$ cat config.mk
export PLATFORM = ihp-sg13g2
export DESIGN_NAME = instruction_fetch_unit
export DESIGN_NICKNAME = d
export VERILOG_FILES = /design/src/rtl/riscv_pkg.sv /design/src/rtl/fetch_buffer.sv /design/src/rtl/instruction_fetch_unit.sv
export SDC_FILE = /design/constraint.sdc
export NUM_CORES = 1
export LEC_CHECK = 0
export BUFFER_PORTS_ARGS = -buffer_cell sg13g2_buf_2
export CORE_ASPECT_RATIO = 1.75
export CORE_MARGIN = 22
export CORE_UTILIZATION = 51
export DETAILED_ROUTE_END_ITERATION = 8
export GPL_TIMING_DRIVEN = 1
export PLACE_DENSITY = 0.75
export SLEW_MARGIN = 0
export SYNTH_ARGS = -nofsm -noshare
export SYNTH_HDL_FRONTEND = slang
export SYNTH_SLANG_ARGS = --single-unit
export TNS_END_PERCENT = 100
$ cat constraint.sdc
create_clock -name clk -period 4 [get_ports clk]
set_input_delay 0.4 -clock clk [delete_from_list [all_inputs] [get_ports clk]]
set_output_delay 0.4 -clock clk [all_outputs]
set_load 0.1 [all_outputs]
$ cat src/rtl/riscv_pkg.sv
// Shared core-wide constants for the RISC-V front end.
package riscv_pkg;

    localparam int unsigned XLEN = 32;

    localparam logic [XLEN-1:0] NOP_INSTR        = 32'h0000_0013;
    localparam logic [XLEN-1:0] DEFAULT_RESET_PC = 32'h0000_0000;

endpackage

$ cat src/rtl/fetch_buffer.sv
// Two-entry FIFO of {pc, instr} pairs between instruction memory and decode.
module fetch_buffer
    import riscv_pkg::*;
(
    input  logic            clk,
    input  logic            reset,
    input  logic            i_push,
    input  logic            i_pop,
    input  logic            i_flush,
    input  logic [XLEN-1:0] i_pc,
    input  logic [XLEN-1:0] i_instr,
    output logic [1:0]      o_count,
    output logic            o_valid,
    output logic [XLEN-1:0] o_head_pc,
    output logic [XLEN-1:0] o_head_instr
);

    logic [XLEN-1:0] r_pc    [2];
    logic [XLEN-1:0] r_instr [2];
    logic            r_head;
    logic [1:0]      r_count;

    logic w_pop;
    logic w_tail;

    assign w_pop  = i_pop & (r_count != 2'd0);
    // A push only happens with count <= 1, so the tail is head + count mod 2.
    assign w_tail = r_head ^ r_count[0];

    always_ff @(posedge clk or posedge reset) begin
        if (reset) begin
            r_head  <= 1'b0;
            r_count <= 2'd0;
            for (int unsigned i = 0; i < 2; i++) begin
                r_pc[i]    <= '0;
                r_instr[i] <= NOP_INSTR;
            end
        end else if (i_flush) begin
            r_head  <= 1'b0;
            r_count <= 2'd0;
        end else begin
            if (i_push) begin
                r_pc[w_tail]    <= i_pc;
                r_instr[w_tail] <= i_instr;
            end
            if (w_pop) begin
                r_head <= ~r_head;
            end
            r_count <= r_count + {1'b0, i_push} - {1'b0, w_pop};
        end
    end

    assign o_count      = r_count;
    assign o_valid      = (r_count != 2'd0);
    assign o_head_pc    = r_pc[r_head];
    assign o_head_instr = r_instr[r_head];

endmodule

$ cat src/rtl/instruction_fetch_unit.sv
// Fetch initiator: owns the pc, issues reads to a 1-cycle synchronous imem,
// tracks the single outstanding read and queues responses for decode.
module instruction_fetch_unit
    import riscv_pkg::*;
#(
    parameter logic [XLEN-1:0] RESET_PC  = DEFAULT_RESET_PC,
    parameter int unsigned     BUF_DEPTH = 2
)(
    input  logic            clk,
    input  logic            reset,
    output logic [XLEN-1:0] imem_addr,
    input  logic [XLEN-1:0] imem_rdata,
    input  logic            redirect_valid,
    input  logic [XLEN-1:0] redirect_pc,
    output logic            fetch_valid,
    output logic [XLEN-1:0] fetch_instr,
    output logic [XLEN-1:0] fetch_pc,
    input  logic            fetch_ready
);

    localparam logic [2:0] CREDITS = 3'(BUF_DEPTH);

    logic [XLEN-1:0] r_pc;
    logic            r_inflight;
    logic [XLEN-1:0] r_inflight_pc;

    logic [1:0]      w_count;
    logic [2:0]      w_used;
    logic            w_pop;
    logic            w_push;
    logic            w_issue;
    logic [XLEN-1:0] w_redirect_pc;

    assign w_redirect_pc = redirect_pc & ~32'h3;
    assign w_used        = {1'b0, w_count} + {2'b00, r_inflight};
    assign w_pop         = fetch_valid & fetch_ready;
    // A slot freed by this cycle's pop may be re-spent on a new issue.
    assign w_issue       = redirect_valid | (w_used < CREDITS) |
                           ((w_used == CREDITS) & w_pop);
    assign w_push        = r_inflight & ~redirect_valid;

    assign imem_addr = redirect_valid ? (w_redirect_pc >> 2) : (r_pc >> 2);

    always_ff @(posedge clk or posedge reset) begin
        if (reset) begin
            r_pc          <= RESET_PC;
            r_inflight    <= 1'b0;
            r_inflight_pc <= '0;
        end else if (redirect_valid) begin
            r_inflight    <= 1'b1;
            r_inflight_pc <= w_redirect_pc;
            r_pc          <= w_redirect_pc + 32'd4;
        end else begin
            r_inflight <= w_issue;
            if (w_issue) begin
                r_inflight_pc <= r_pc;
                r_pc          <= r_pc + 32'd4;
            end
        end
    end

    fetch_buffer u_fetch_buffer (
        .clk          (clk),
        .reset        (reset),
        .i_push       (w_push),
        .i_pop        (w_pop),
        .i_flush      (redirect_valid),
        .i_pc         (r_inflight_pc),
        .i_instr      (imem_rdata),
        .o_count      (w_count),
        .o_valid      (fetch_valid),
        .o_head_pc    (fetch_pc),
        .o_head_instr (fetch_instr)
    );

endmodule

==> implementation parameters, run 1 <==
Parameter                              Value

Die
  Chip width    between 150 and 200 um
  Floorplan row count    62
  Top Ports    roughly 170
  Tap cells    0
  Floorplan Core Area    around 31,000 um^2
  Starting density of the core    slightly above 50%
  Total Die Area    ~50,000 um^2
  Die Height    between 200 and 300 um

Worst setup path
  Family with the most delay on the worst path    buffers and inverters
  Slowest stage delay, CP    0.28 ns
  Critical-path cell with the highest stage delay    buf_1
  Critical Path Start Type    flip-flop
  Type of destination of the critical path    output port
  Cells along the critical path    buf_1, buf_1, buf_1, buf_1, mux2_1, buf_2
  Data required time at the worst endpoint    3.60 ns
  Critical path class    flip-flop to output port
  Critical Path Most Common Cell    buf_1
  Arrival time of data at the critical path endpoint    2.03 ns
  Crit path buf inv count    5
  Critical Path Fanout Max    8

Global routing
  Largest net degree at the start of global routing    17
  First-pass GRT wire length    46,900 um
  Remaining global-route overflow    0
  Number of antenna violations at the first check in global routing    0
  All-Layer GR Usage    8.33%
  Number of global-route vias before repair    6,499

Clock tree
  CTS root buffer    buf_8
  Clock slew seen by the registers of the worst setup and hold paths    approximately 0.030 ns
  Largest buffer count on any clock path    3
  CTS tree    built
  Sinks on the clock net    188
  Count of hold buffers inserted by post-cts repair    0
  Clock H-tree levels    5
  Setup Buffers After CTS    0
  Resize count post-CTS    0
  Worst skew pair latency    0.37 ns
  Number of buffers added by the clock tree synthesis step    between 40 and 50

STA
  Final-layout worst hold slack    ~0.17 ns
  Worst slew pin tran    0.620 ns
  Final setup violation count    0
  Final hold vios    0
  Unrepaired setup endpoints after global routing    no
  Minimum period implied by the final worst setup slack    2.43 ns
  Maximum clock rate    0.412 GHz
  Number of pins with negative max-slew slack in the final report    0
  Worst rel slew slack    75.3%
  Number of max-fanout violations in the final report    1
  Setup tns final    0 ns
  Worst-case clock skew    0.00930 ns
  Period utilization    60.7%
  Slack of the critical path    1.57 ns

Finish
  Area Growth Syn to Fin    17.9%
  Count of non-filler cells in the finished layout    932
  Fraction of final layout cells with drive strength greater than 1    24.9%
  Diode insertion count for antenna repair    0
  Non-Filler Cell Area, Final    approximately 19,000 um^2
  Net total in the final layout    998

Drt
  Detailed-routed wire length on Metal3    approximately 13,000 um
  DRC errors left    0
  Via count    6,013
  Metal2 wire length    16,900 um
  Metal4 routed wirelength    489 um
  Detailed Route WL    slightly above 30,000 um
  DRC violation total after the first TritonRoute iteration    around 260
  Detail-routed via count per cell    6.45
  Average routed wire per standard cell    33.1 um
  Number of detailed-route iterations in the first pass    4
  Routed Antenna Nets    0

Synth
  Share of synthesized area occupied by flip-flops and latches    56.7%
  Main area contributors after synthesis    dfrbpq_1, mux2_1, a21oi_1
  Synthesis Warnings    1
  Mean instance size in the synthesized netlist    23.4 um^2
  Most numerous cell types in the synthesized netlist    mux2_1, dfrbpq_1, a21oi_1, nor2_1, buf_1
  Register bit count reported by yosys    188
  Yosys top cell area share    between 50% and 60%
  Synthesized area    about 16,000 um^2
  Ys flop type    dfrbpq_1
  Library cell with the largest summed area after synthesis    dfrbpq_1
  Most frequent cell after synthesis    mux2_1
  Post-synthesis cell count    693
  Count of cell types in the netlist    35

Place
  Inst Count DP    879
  Count of buffers inserted at the top-level ports    158
  Post-placement cell area    about 18,000 um^2
  DPL Wire Length    around 24,000 um
  Final weighted congestion of routability-driven global placement    0.558
  Post-Place Setup Slack    1.64 ns

Power and ir drop
  Leakage dissipation    0.922 uW
  Maximum resistive drop on vdd    6090 uV
  Pwr/cell area    410 nW/um^2

Status
  Outcome    finished with violations
  Failing checks    fanout limit

Job
  Max-cap check violation count    0

Min path
  Min-Delay Path Class    primary input to flip-flop
metrics by stage:
stage	total power, uW	utilization (%)
after floorplan	5620	-
after global placement	6050	55.9
after detailed placement	6120	55.9
after CTS	7900	60.8
after global routing	8110	60.8
final	7850	60.8
flip-flops by register name, summed over array words and instances, names as in the netlist:
register / flops
u_fetch_buffer.r_instr: 64
u_fetch_buffer.r_pc: 60
r_inflight_pc: 30
r_pc: 30
u_fetch_buffer.o_count: 2
r_inflight: 1
u_fetch_buffer.r_head: 1
final cells by class:
| cell class | count | area, um^2 |
|---|---|---|
| Fill cell | 1515 | 12400 |
| Tie cell | 4 | 29.0 |
| Sequential cell | 188 | 9210 |
| Timing Repair Buffer | 239 | 2020 |
| Multi-Input combinational cell | 436 | 6280 |
| Clock buffer | 49 | 1500 |
| Inverter | 12 | 70.8 |
| Clock inverter | 4 | 21.8 |
logic make-up (layout without fill, tap and decap cells):
| kind of cell | after synthesis | after routing | share of synthesized area (%) |
|---|---|---|---|
| compound gates | 62 | 62 | 3.59 |
| xor+xnor | 31 | 31 | 2.77 |
| buf+inv | 68 | 304 | 4.57 |
| flops | 188 | 188 | 56.7 |
| mux | 225 | 225 | 25.2 |
| other cells | 1 | 4 | 0.0447 |
| simple gates | 118 | 118 | 7.12 |
layer usage:
| layer | global-route usage [%] | share of wire, % | vias to the layer above |
|---|---|---|---|
| Metal4 | 0.109 | 1.6 | 0 |
| Metal2 | 21.9 | 55 | 2860 |
| Metal5 | 0 | 0 | - |
| Metal1 | - | - | 3054 |
| Metal3 | 12.4 | 44 | 99 |
worst paths after layout:
path | startpoint | to | slack (ns) | cells after the start
min in group asynchronous | reset | u_fetch_buffer.r_instr[2] | 0.31 | 2
hold reg to reg | r_pc[6] | r_pc[6] | 0.28 | 2
setup reg to reg | u_fetch_buffer.o_count[0] | u_fetch_buffer.r_pc[56] | 2.09 | 6
max in group asynchronous | reset | r_inflight_pc[26] | 2.65 | 7
setup / recovery | u_fetch_buffer.r_head | fetch_pc[23] | 1.57 | 6
hold / removal | imem_rdata[4] | u_fetch_buffer.r_instr[36] | 0.17 | 2
power breakdown:
part / total, uW / switching (uW) / internal [uW]
registers: 3650 / 240 / 3410
clock network: 1760 / 574 / 1190
logic: 2440 / 1670 / 764
cell usage in the layout (no fill, tap or decap), types with 9 or more instances in the layout:
master    Yosys  final
o21ai_1      11     11
buf_1        26     80
dfrbpq_1    188    188
buf_2        11    159
nor2b_1      11     11
buf_8         5     33
xor2_1        9      9
nor2_1       39     39
mux2_1      218    218
nand2_1      21     21
buf_16        2     16
a21oi_1      45     45
xnor2_1      22     22
nor4_2       10     10
inv_1        11     15
Note: power is estimated with default switching activity, not from simulation.
==> inputs of run 2 (changes only) <==
==> constraint.sdc (replaced) <==
create_clock -name clk -period 1.98 [get_ports clk]
set_input_delay 0.198 -clock clk [delete_from_list [all_inputs] [get_ports clk]]
set_output_delay 0.198 -clock clk [all_outputs]
set_load 0.1 [all_outputs]
==> run 2 against run 1 <==
The flow still finishes with violations (fanout limit). Sequential share of layout area decreased by 1.5 points. Cell count increased by 4.4%. Core utilization increased by 2.0 points. Sequential cell count unchanged. Critical endpoint is now fetch_instr[23]. Largest cell class unchanged. Highest routed layer unchanged.
==> implementation parameters, run 2 (synthesis gave the netlist of run 1 again) <==
Parameter                              Value

STA
  Worst rel slew slack    82.9% (was 75.3%)
  Worst-case clock skew    0.00688 ns (was 0.00930 ns)
  Setup tns final    0 ns (unchanged)
  Number of max-fanout violations in the final report    1 (unchanged)
  Period utilization    92.4%
  Final setup violation count    0 (unchanged)
  Worst slew pin tran    0.429 ns (was 0.620 ns)
  Final hold vios    0 (unchanged)
  Number of pins with negative max-slew slack in the final report    0 (unchanged)
  Maximum clock rate    between 0.5 and 0.6 GHz
  Minimum period implied by the final worst setup slack    about 1.8 ns
  Unrepaired setup endpoints after global routing    no (unchanged)
  Final-layout worst hold slack    0.0339 ns (was 0.172 ns)

Clock tree
  Clock H-tree levels    5 (unchanged)
  Worst skew pair latency    0.37 ns (about the same)
  CTS root buffer    buf_8 (unchanged)
  Setup Buffers After CTS    0 (unchanged)
  Clock slew seen by the registers of the worst setup and hold paths    0.03 ns (about the same)
  CTS tree    built (unchanged)
  Largest buffer count on any clock path    3 (unchanged)
  Number of buffers added by the clock tree synthesis step    49 (unchanged)
  Sinks on the clock net    188 (unchanged)

Die
  Chip width    179 um (unchanged)
  Starting density of the core    51.6% (unchanged)
  Die Height    280 um (unchanged)
  Total Die Area    50,100 um^2 (unchanged)
  Tap cells    0 (unchanged)
  Floorplan row count    62 (unchanged)
  Top Ports    165 (unchanged)
  Floorplan Core Area    31,500 um^2 (unchanged)

Worst setup path
  FF-to-FF End    r_pc[26] (was u_fetch_buffer.r_pc[56])
  Slowest stage delay, CP    0.27 ns (was 0.28 ns)
  Arrival time of data at the critical path endpoint    1.63 ns (was 2.03 ns)
  Family with the most delay on the worst path    buffers and inverters (unchanged)
  Cells along the critical path    buf_2, buf_2, buf_1, mux2_1, buf_2 (was buf_1, buf_1, buf_1, buf_1, mux2_1, buf_2)
  Critical Path Start    u_fetch_buffer.r_head (unchanged)
  Type of destination of the critical path    output port (unchanged)
  Crit path buf inv count    4 (was 5)
  Critical Path Start Type    flip-flop (unchanged)
  CP Depth    5 (was 6)
  Launch point of the worst reg-to-reg path    r_pc[4] (was u_fetch_buffer.o_count[0])
  Critical path class    flip-flop to output port (unchanged)
  Critical Path Fanout Max    8 (unchanged)
  Critical Path Most Common Cell    buf_2 (was buf_1)
  Worst reg2reg setup slack    0.49 ns (was 2.09 ns)
  FF-to-FF path depth    7 (was 6)
  Critical-path cell with the highest stage delay    dfrbpq_1 (was buf_1)
  Data required time at the worst endpoint    1.78 ns (was 3.60 ns)

Drt
  Detailed-routed wire length on Metal3    13,400 um (was 13,500 um)
  Detail-routed via count per cell    6.22 (was 6.45)
  Average routed wire per standard cell    32.2 um (was 33.1 um)
  Metal4 routed wirelength    362 um (was 489 um)
  Via count    6,056 (was 6,013)
  Routed Antenna Nets    0 (unchanged)
  Number of detailed-route iterations in the first pass    4 (unchanged)
  Metal2 wire length    17,600 um (was 16,900 um)
  DRC violation total after the first TritonRoute iteration    258 (was 262)
  Detailed Route WL    31,400 um (was 30,900 um)
  DRC errors left    0 (unchanged)

Global routing
  All-Layer GR Usage    8.44% (was 8.33%)
  First-pass GRT wire length    47,500 um (was 46,900 um)
  Remaining global-route overflow    0 (unchanged)
  Largest net degree at the start of global routing    17 (unchanged)
  Number of global-route vias before repair    6,590 (was 6,499)
  Number of antenna violations at the first check in global routing    0 (unchanged)

Finish
  Register name with the most flops    u_fetch_buffer.r_instr (unchanged)
  Commonest cells after routing, fill and taps aside    mux2_1, dfrbpq_1, buf_2, buf_1, a21oi_1 (unchanged)
  Core utilization of the finished layout    62.7% (was 60.8%)
  Number of flip-flops under the largest register name    64 (unchanged)
  Commonest non-fill, non-tap cell in the layout    mux2_1 (unchanged)
  Area Growth Syn to Fin    21.6% (was 17.9%)
  Fraction of final layout cells with drive strength greater than 1    26.2% (was 24.9%)
  Diode insertion count for antenna repair    0 (unchanged)
  Largest registers    u_fetch_buffer.r_instr: 64 flops, u_fetch_buffer.r_pc: 60 flops (unchanged)
  Net total in the final layout    1,039 (was 998)

Min path
  Number of instances on the worst hold path    2 (unchanged)
  Hold EP    u_fetch_buffer.r_instr[19] (was u_fetch_buffer.r_instr[36])
  Worst hold start    imem_rdata[19] (was imem_rdata[4])
  Min-Delay Path Class    primary input to flip-flop (unchanged)

Job
  Max-cap check violation count    0 (unchanged)

Power and ir drop
  Pwr/cell area    807 nW/um^2 (was 410 nW/um^2)
  Maximum resistive drop on vdd    7970 uV (was 6090 uV)
  Post-route total power    15,900 uW (was 7850 uW)
  Leakage dissipation    0.909 uW (was 0.922 uW)

Status
  Failing checks    fanout limit (unchanged)
  Outcome    finished with violations (unchanged)

Place
  Count of buffers inserted at the top-level ports    158 (unchanged)
  Final weighted congestion of routability-driven global placement    0.561 (was 0.558)
  DPL Wire Length    24,400 um (was 24,200 um)
[run 2: where the power goes]
part           internal (uW)  switching (uW)  total, uW
Sequential              6890             491       7380
Clock                   2400            1160       3570
Combinational           1610            3370       4980
Total                  10900            5030      15900
[run 2: final cells by class]
cell class                      instances  area [um^2]
Tie cell                                4         29.0
Sequential cell                       188         9210
Fill cell                            1425        11700
Clock buffer                           49         1500
Multi-Input combinational cell        436         6280
Inverter                               12         76.2
Timing Repair Buffer                  280         2630
Clock inverter                          4         21.8
[run 2: timing repair]
item / in CTS / in global routing
gates resized for setup: 1 / 1
setup endpoints to repair: 8 / 8
gates cloned: 0 / 0
endpoints found under the hold margin: 17 / 12
hold buffers: 10 / 9
[run 2: how the worst max path moves through the flow]
stage               slack (ns)         endpoint
global placement          0.20         r_pc[29]
global route              0.01     fetch_pc[16]
CTS                      0.005  fetch_instr[23]
finish                    0.15  fetch_instr[23]
floorplan                 0.34         r_pc[31]
detailed placement        0.20         r_pc[28]
[run 2: routing by layer]
metal   share of wire (%)  vias up  global-route usage (%)
Metal1                  -     3129                       -
Metal2                 56     2838                    22.2
Metal3                 43       89                    12.5
Metal4                1.2        0                   0.137
Metal5                  0        -                       0
[run 2: metrics by stage]
| stage | std cells | area [um^2] | setup slack, ns |
|---|---|---|---|
| after detailed placement | 901 | 17900 | 0.200 |
| final | 973 | 19800 | 0.151 |
| after floorplan | 696 | 16300 | 0.338 |
| after global placement | 901 | 17900 | 0.202 |
| after CTS | 964 | 19600 | 0.00521 |
| after global routing | 973 | 19800 | 0.0139 |
==> inputs of run 3 (changes only) <==
--- a/config.mk
+++ b/config.mk
@@ -8,10 +8,10 @@
 export BUFFER_PORTS_ARGS = -buffer_cell sg13g2_buf_2
 export CORE_ASPECT_RATIO = 1.75
 export CORE_MARGIN = 22
-export CORE_UTILIZATION = 51
+export CORE_UTILIZATION = 40
 export DETAILED_ROUTE_END_ITERATION = 8
 export GPL_TIMING_DRIVEN = 1
-export PLACE_DENSITY = 0.75
+export PLACE_DENSITY = 0.61
 export SLEW_MARGIN = 0
 export SYNTH_ARGS = -nofsm -noshare
 export SYNTH_HDL_FRONTEND = slang
==> run 3 against run 2 <==
The run still ends with fanout limit unresolved. Power down 0.53%. Core utilization down 14 points. Setup slack better by 0.0016 ns. Critical path depth down 1. Largest power group unchanged. Sequential cell count unchanged. Non-clock buffer count down 5. Sequential power about the same. Via count down 3.2%. Routed wire length up 0.46%. Clock skew down 0.0019 ns.
==> implementation parameters, run 3 (synthesis gave the netlist of run 1 again) <==
Parameter                              Value

Place
  Count of buffers inserted at the top-level ports    158 (unchanged)
  Final weighted congestion of routability-driven global placement    0.551 (was 0.561)
  Post-placement cell area    17,900 um^2 (about the same)
  DPL Wire Length    24,500 um (was 24,400 um)

Worst setup path
  Critical-path cell with the highest stage delay    dfrbpq_1 (unchanged)
  Arrival time of data at the critical path endpoint    1.63 ns (about the same)
  Critical Path Most Common Cell    buf_1 (was buf_2)
  Data required time at the worst endpoint    1.78 ns (about the same)
  Cells along the critical path    buf_1, buf_1, mux2_1, buf_2 (was buf_2, buf_2, buf_1, mux2_1, buf_2)
  Critical Path Start Type    flip-flop (unchanged)
  Slowest stage delay, CP    0.30 ns (was 0.27 ns)
  Type of destination of the critical path    output port (unchanged)
  Critical Path Fanout Max    8 (unchanged)
  Critical Path Start    u_fetch_buffer.r_head (unchanged)
  Launch point of the worst reg-to-reg path    r_pc[11] (was r_pc[4])
  Critical path class    flip-flop to output port (unchanged)

Clock tree
  Clock H-tree levels    5 (unchanged)
  Number of buffers added by the clock tree synthesis step    49 (unchanged)
  Setup Buffers After CTS    0 (unchanged)
  CTS tree    built (unchanged)
  Clock slew seen by the registers of the worst setup and hold paths    0.03 ns (about the same)
  CTS root buffer    buf_8 (unchanged)
  Largest buffer count on any clock path    3 (unchanged)
  Worst skew pair latency    0.37 ns (about the same)
  Sinks on the clock net    188 (unchanged)

STA
  Minimum period implied by the final worst setup slack    1.83 ns (about the same)
  Final setup violation count    0 (unchanged)
  Worst rel slew slack    86.5% (was 82.9%)
  Setup tns final    0 ns (unchanged)
  Unrepaired setup endpoints after global routing    no (unchanged)
  Number of pins with negative max-slew slack in the final report    0 (unchanged)
  Worst slew pin tran    0.339 ns (was 0.429 ns)
  Worst-case clock skew    0.00494 ns (was 0.00688 ns)
  Number of max-fanout violations in the final report    1 (unchanged)
  Final hold vios    0 (unchanged)
  Maximum clock rate    0.547 GHz (about the same)
  Period utilization    92.3% (was 92.4%)

Die
  Tap cells    0 (unchanged)
  Floorplan Core Area    40,300 um^2 (was 31,500 um^2)
  Total Die Area    61,000 um^2 (was 50,100 um^2)
  Top Ports    165 (unchanged)
  Floorplan row count    70 (was 62)
  Starting density of the core    40.3% (was 51.6%)
  Die Height    311 um (was 280 um)
  Chip width    196 um (was 179 um)

Drt
  Via count    5,863 (was 6,056)
  Detail-routed via count per cell    6.06 (was 6.22)
  Detailed Route WL    31,500 um (was 31,400 um)
  DRC errors left    0 (unchanged)
  Number of detailed-route iterations in the first pass    4 (unchanged)
  Routed Antenna Nets    0 (unchanged)
  DRC violation total after the first TritonRoute iteration    167 (was 258)
  Average routed wire per standard cell    32.5 um (was 32.2 um)

Finish
  Core utilization of the finished layout    48.6% (was 62.7%)
  Register name with the most flops    u_fetch_buffer.r_instr (unchanged)
  Fillers    2,244 (was 1,425)
  Number of flip-flops under the largest register name    64 (unchanged)
  Net total in the final layout    1,034 (was 1,039)
  Area Growth Syn to Fin    20.6% (was 21.6%)
  Diode insertion count for antenna repair    0 (unchanged)
  Non-Filler Cell Area, Final    19,600 um^2 (was 19,800 um^2)
  Commonest non-fill, non-tap cell in the layout    mux2_1 (unchanged)
  Commonest cells after routing, fill and taps aside    mux2_1, dfrbpq_1, buf_2, buf_1, a21oi_1 (unchanged)
  Largest registers    u_fetch_buffer.r_instr: 64 flops, u_fetch_buffer.r_pc: 60 flops (unchanged)
  Reg area    9210 um^2 (unchanged)
  Fraction of final layout cells with drive strength greater than 1    25.7% (was 26.2%)
  Multi-input logic area    6280 um^2 (unchanged)

Job
  Max-cap check violation count    0 (unchanged)

Status
  Failing checks    fanout limit (unchanged)
  Outcome    finished with violations (unchanged)

Min path
  Worst hold start    imem_rdata[31] (was imem_rdata[19])
  Min-Delay Path Class    primary input to flip-flop (unchanged)

Global routing
  Largest net degree at the start of global routing    17 (unchanged)
  First-pass GRT wire length    47,900 um (was 47,500 um)
  Remaining global-route overflow    0 (unchanged)
  Number of antenna violations at the first check in global routing    0 (unchanged)
  Number of global-route vias before repair    6,553 (was 6,590)
  All-Layer GR Usage    6.93% (was 8.44%)

Power and ir drop
  Pwr/cell area    809 nW/um^2 (was 807 nW/um^2)
  Maximum resistive drop on vdd    6970 uV (was 7970 uV)
  Leakage dissipation    1.44 uW (was 0.909 uW)
[run 3: cell types whose count changed in the layout (fill, tap and decap cells not counted)]
cell,change
buf_4,+1
buf_1,+8
buf_2,-2
dlygate4sd3_1,-7
buf_8,-5
[run 3: report_power, final]
group / internal (uW) / switching, uW
combinational: 1580 / 3340
clock: 2400 / 1180
sequential: 6890 / 457
total: 10900 / 4970
[run 3: layout make-up]
type,instances,area share (%)
multi-input cells,436,32.1
repair buffers,275,12.5
tie cells,4,0.148
flip-flops and latches,188,47.0
clock buffers,49,7.68
clock inverters,4,0.111
inverters,12,0.389
[run 3: per-layer routing]
metal / up-vias / wire (um) / global-route usage [%]
Metal2: 2706 / 16900 / 17.1
Metal4: 0 / 160 / 0
Metal1: 3124 / - / -
Metal3: 33 / 14400 / 11.2
Metal5: - / 0 / 0
[run 3: critical path, delay by kind of cell (launching register included)]
kind | cells | cell delay, ns
muxes | 1 | 0.23
DFF | 1 | 0.30
buffers and inverters | 3 | 0.73
[run 3: per-stage QoR]
| stage | instances | total power [uW] | hold WS (ns) | setup slack (ns) |
|---|---|---|---|---|
| 3_5_place_dp | 903 | 12300 | 0.291 | 0.148 |
| 2_1_floorplan | 696 | 11300 | 0.262 | 0.338 |
| 3_3_place_gp | 903 | 12300 | 0.274 | 0.171 |
| 5_1_grt | 968 | 16400 | 0.000260 | 0.00742 |
| 4_1_cts | 963 | 16000 | 0.000968 | 0.0578 |
| 6_report | 968 | 15900 | 0.0300 | 0.153 |
[run 3: path summary, 6_finish.rpt]
check                                                  end  slack (ns)  cells past startpoint
max in group asynchronous                r_inflight_pc[28]        1.25                      5
worst min register to register                    r_pc[30]        0.29                      2
min in group asynchronous       u_fetch_buffer.r_instr[15]        0.20                      3
worst max register to register                    r_pc[29]        0.45                      7
worst min-delay path            u_fetch_buffer.r_instr[63]        0.03                      2
worst max-delay path                          fetch_pc[19]        0.15                      4
[run 3: repair_timing]
action                                  4_1_cts  5_1_grt
hold endpoints to repair                      9        5
gates resized for setup                       0        2
hold buffers                                  7        5
endpoints found under the setup margin        0        9
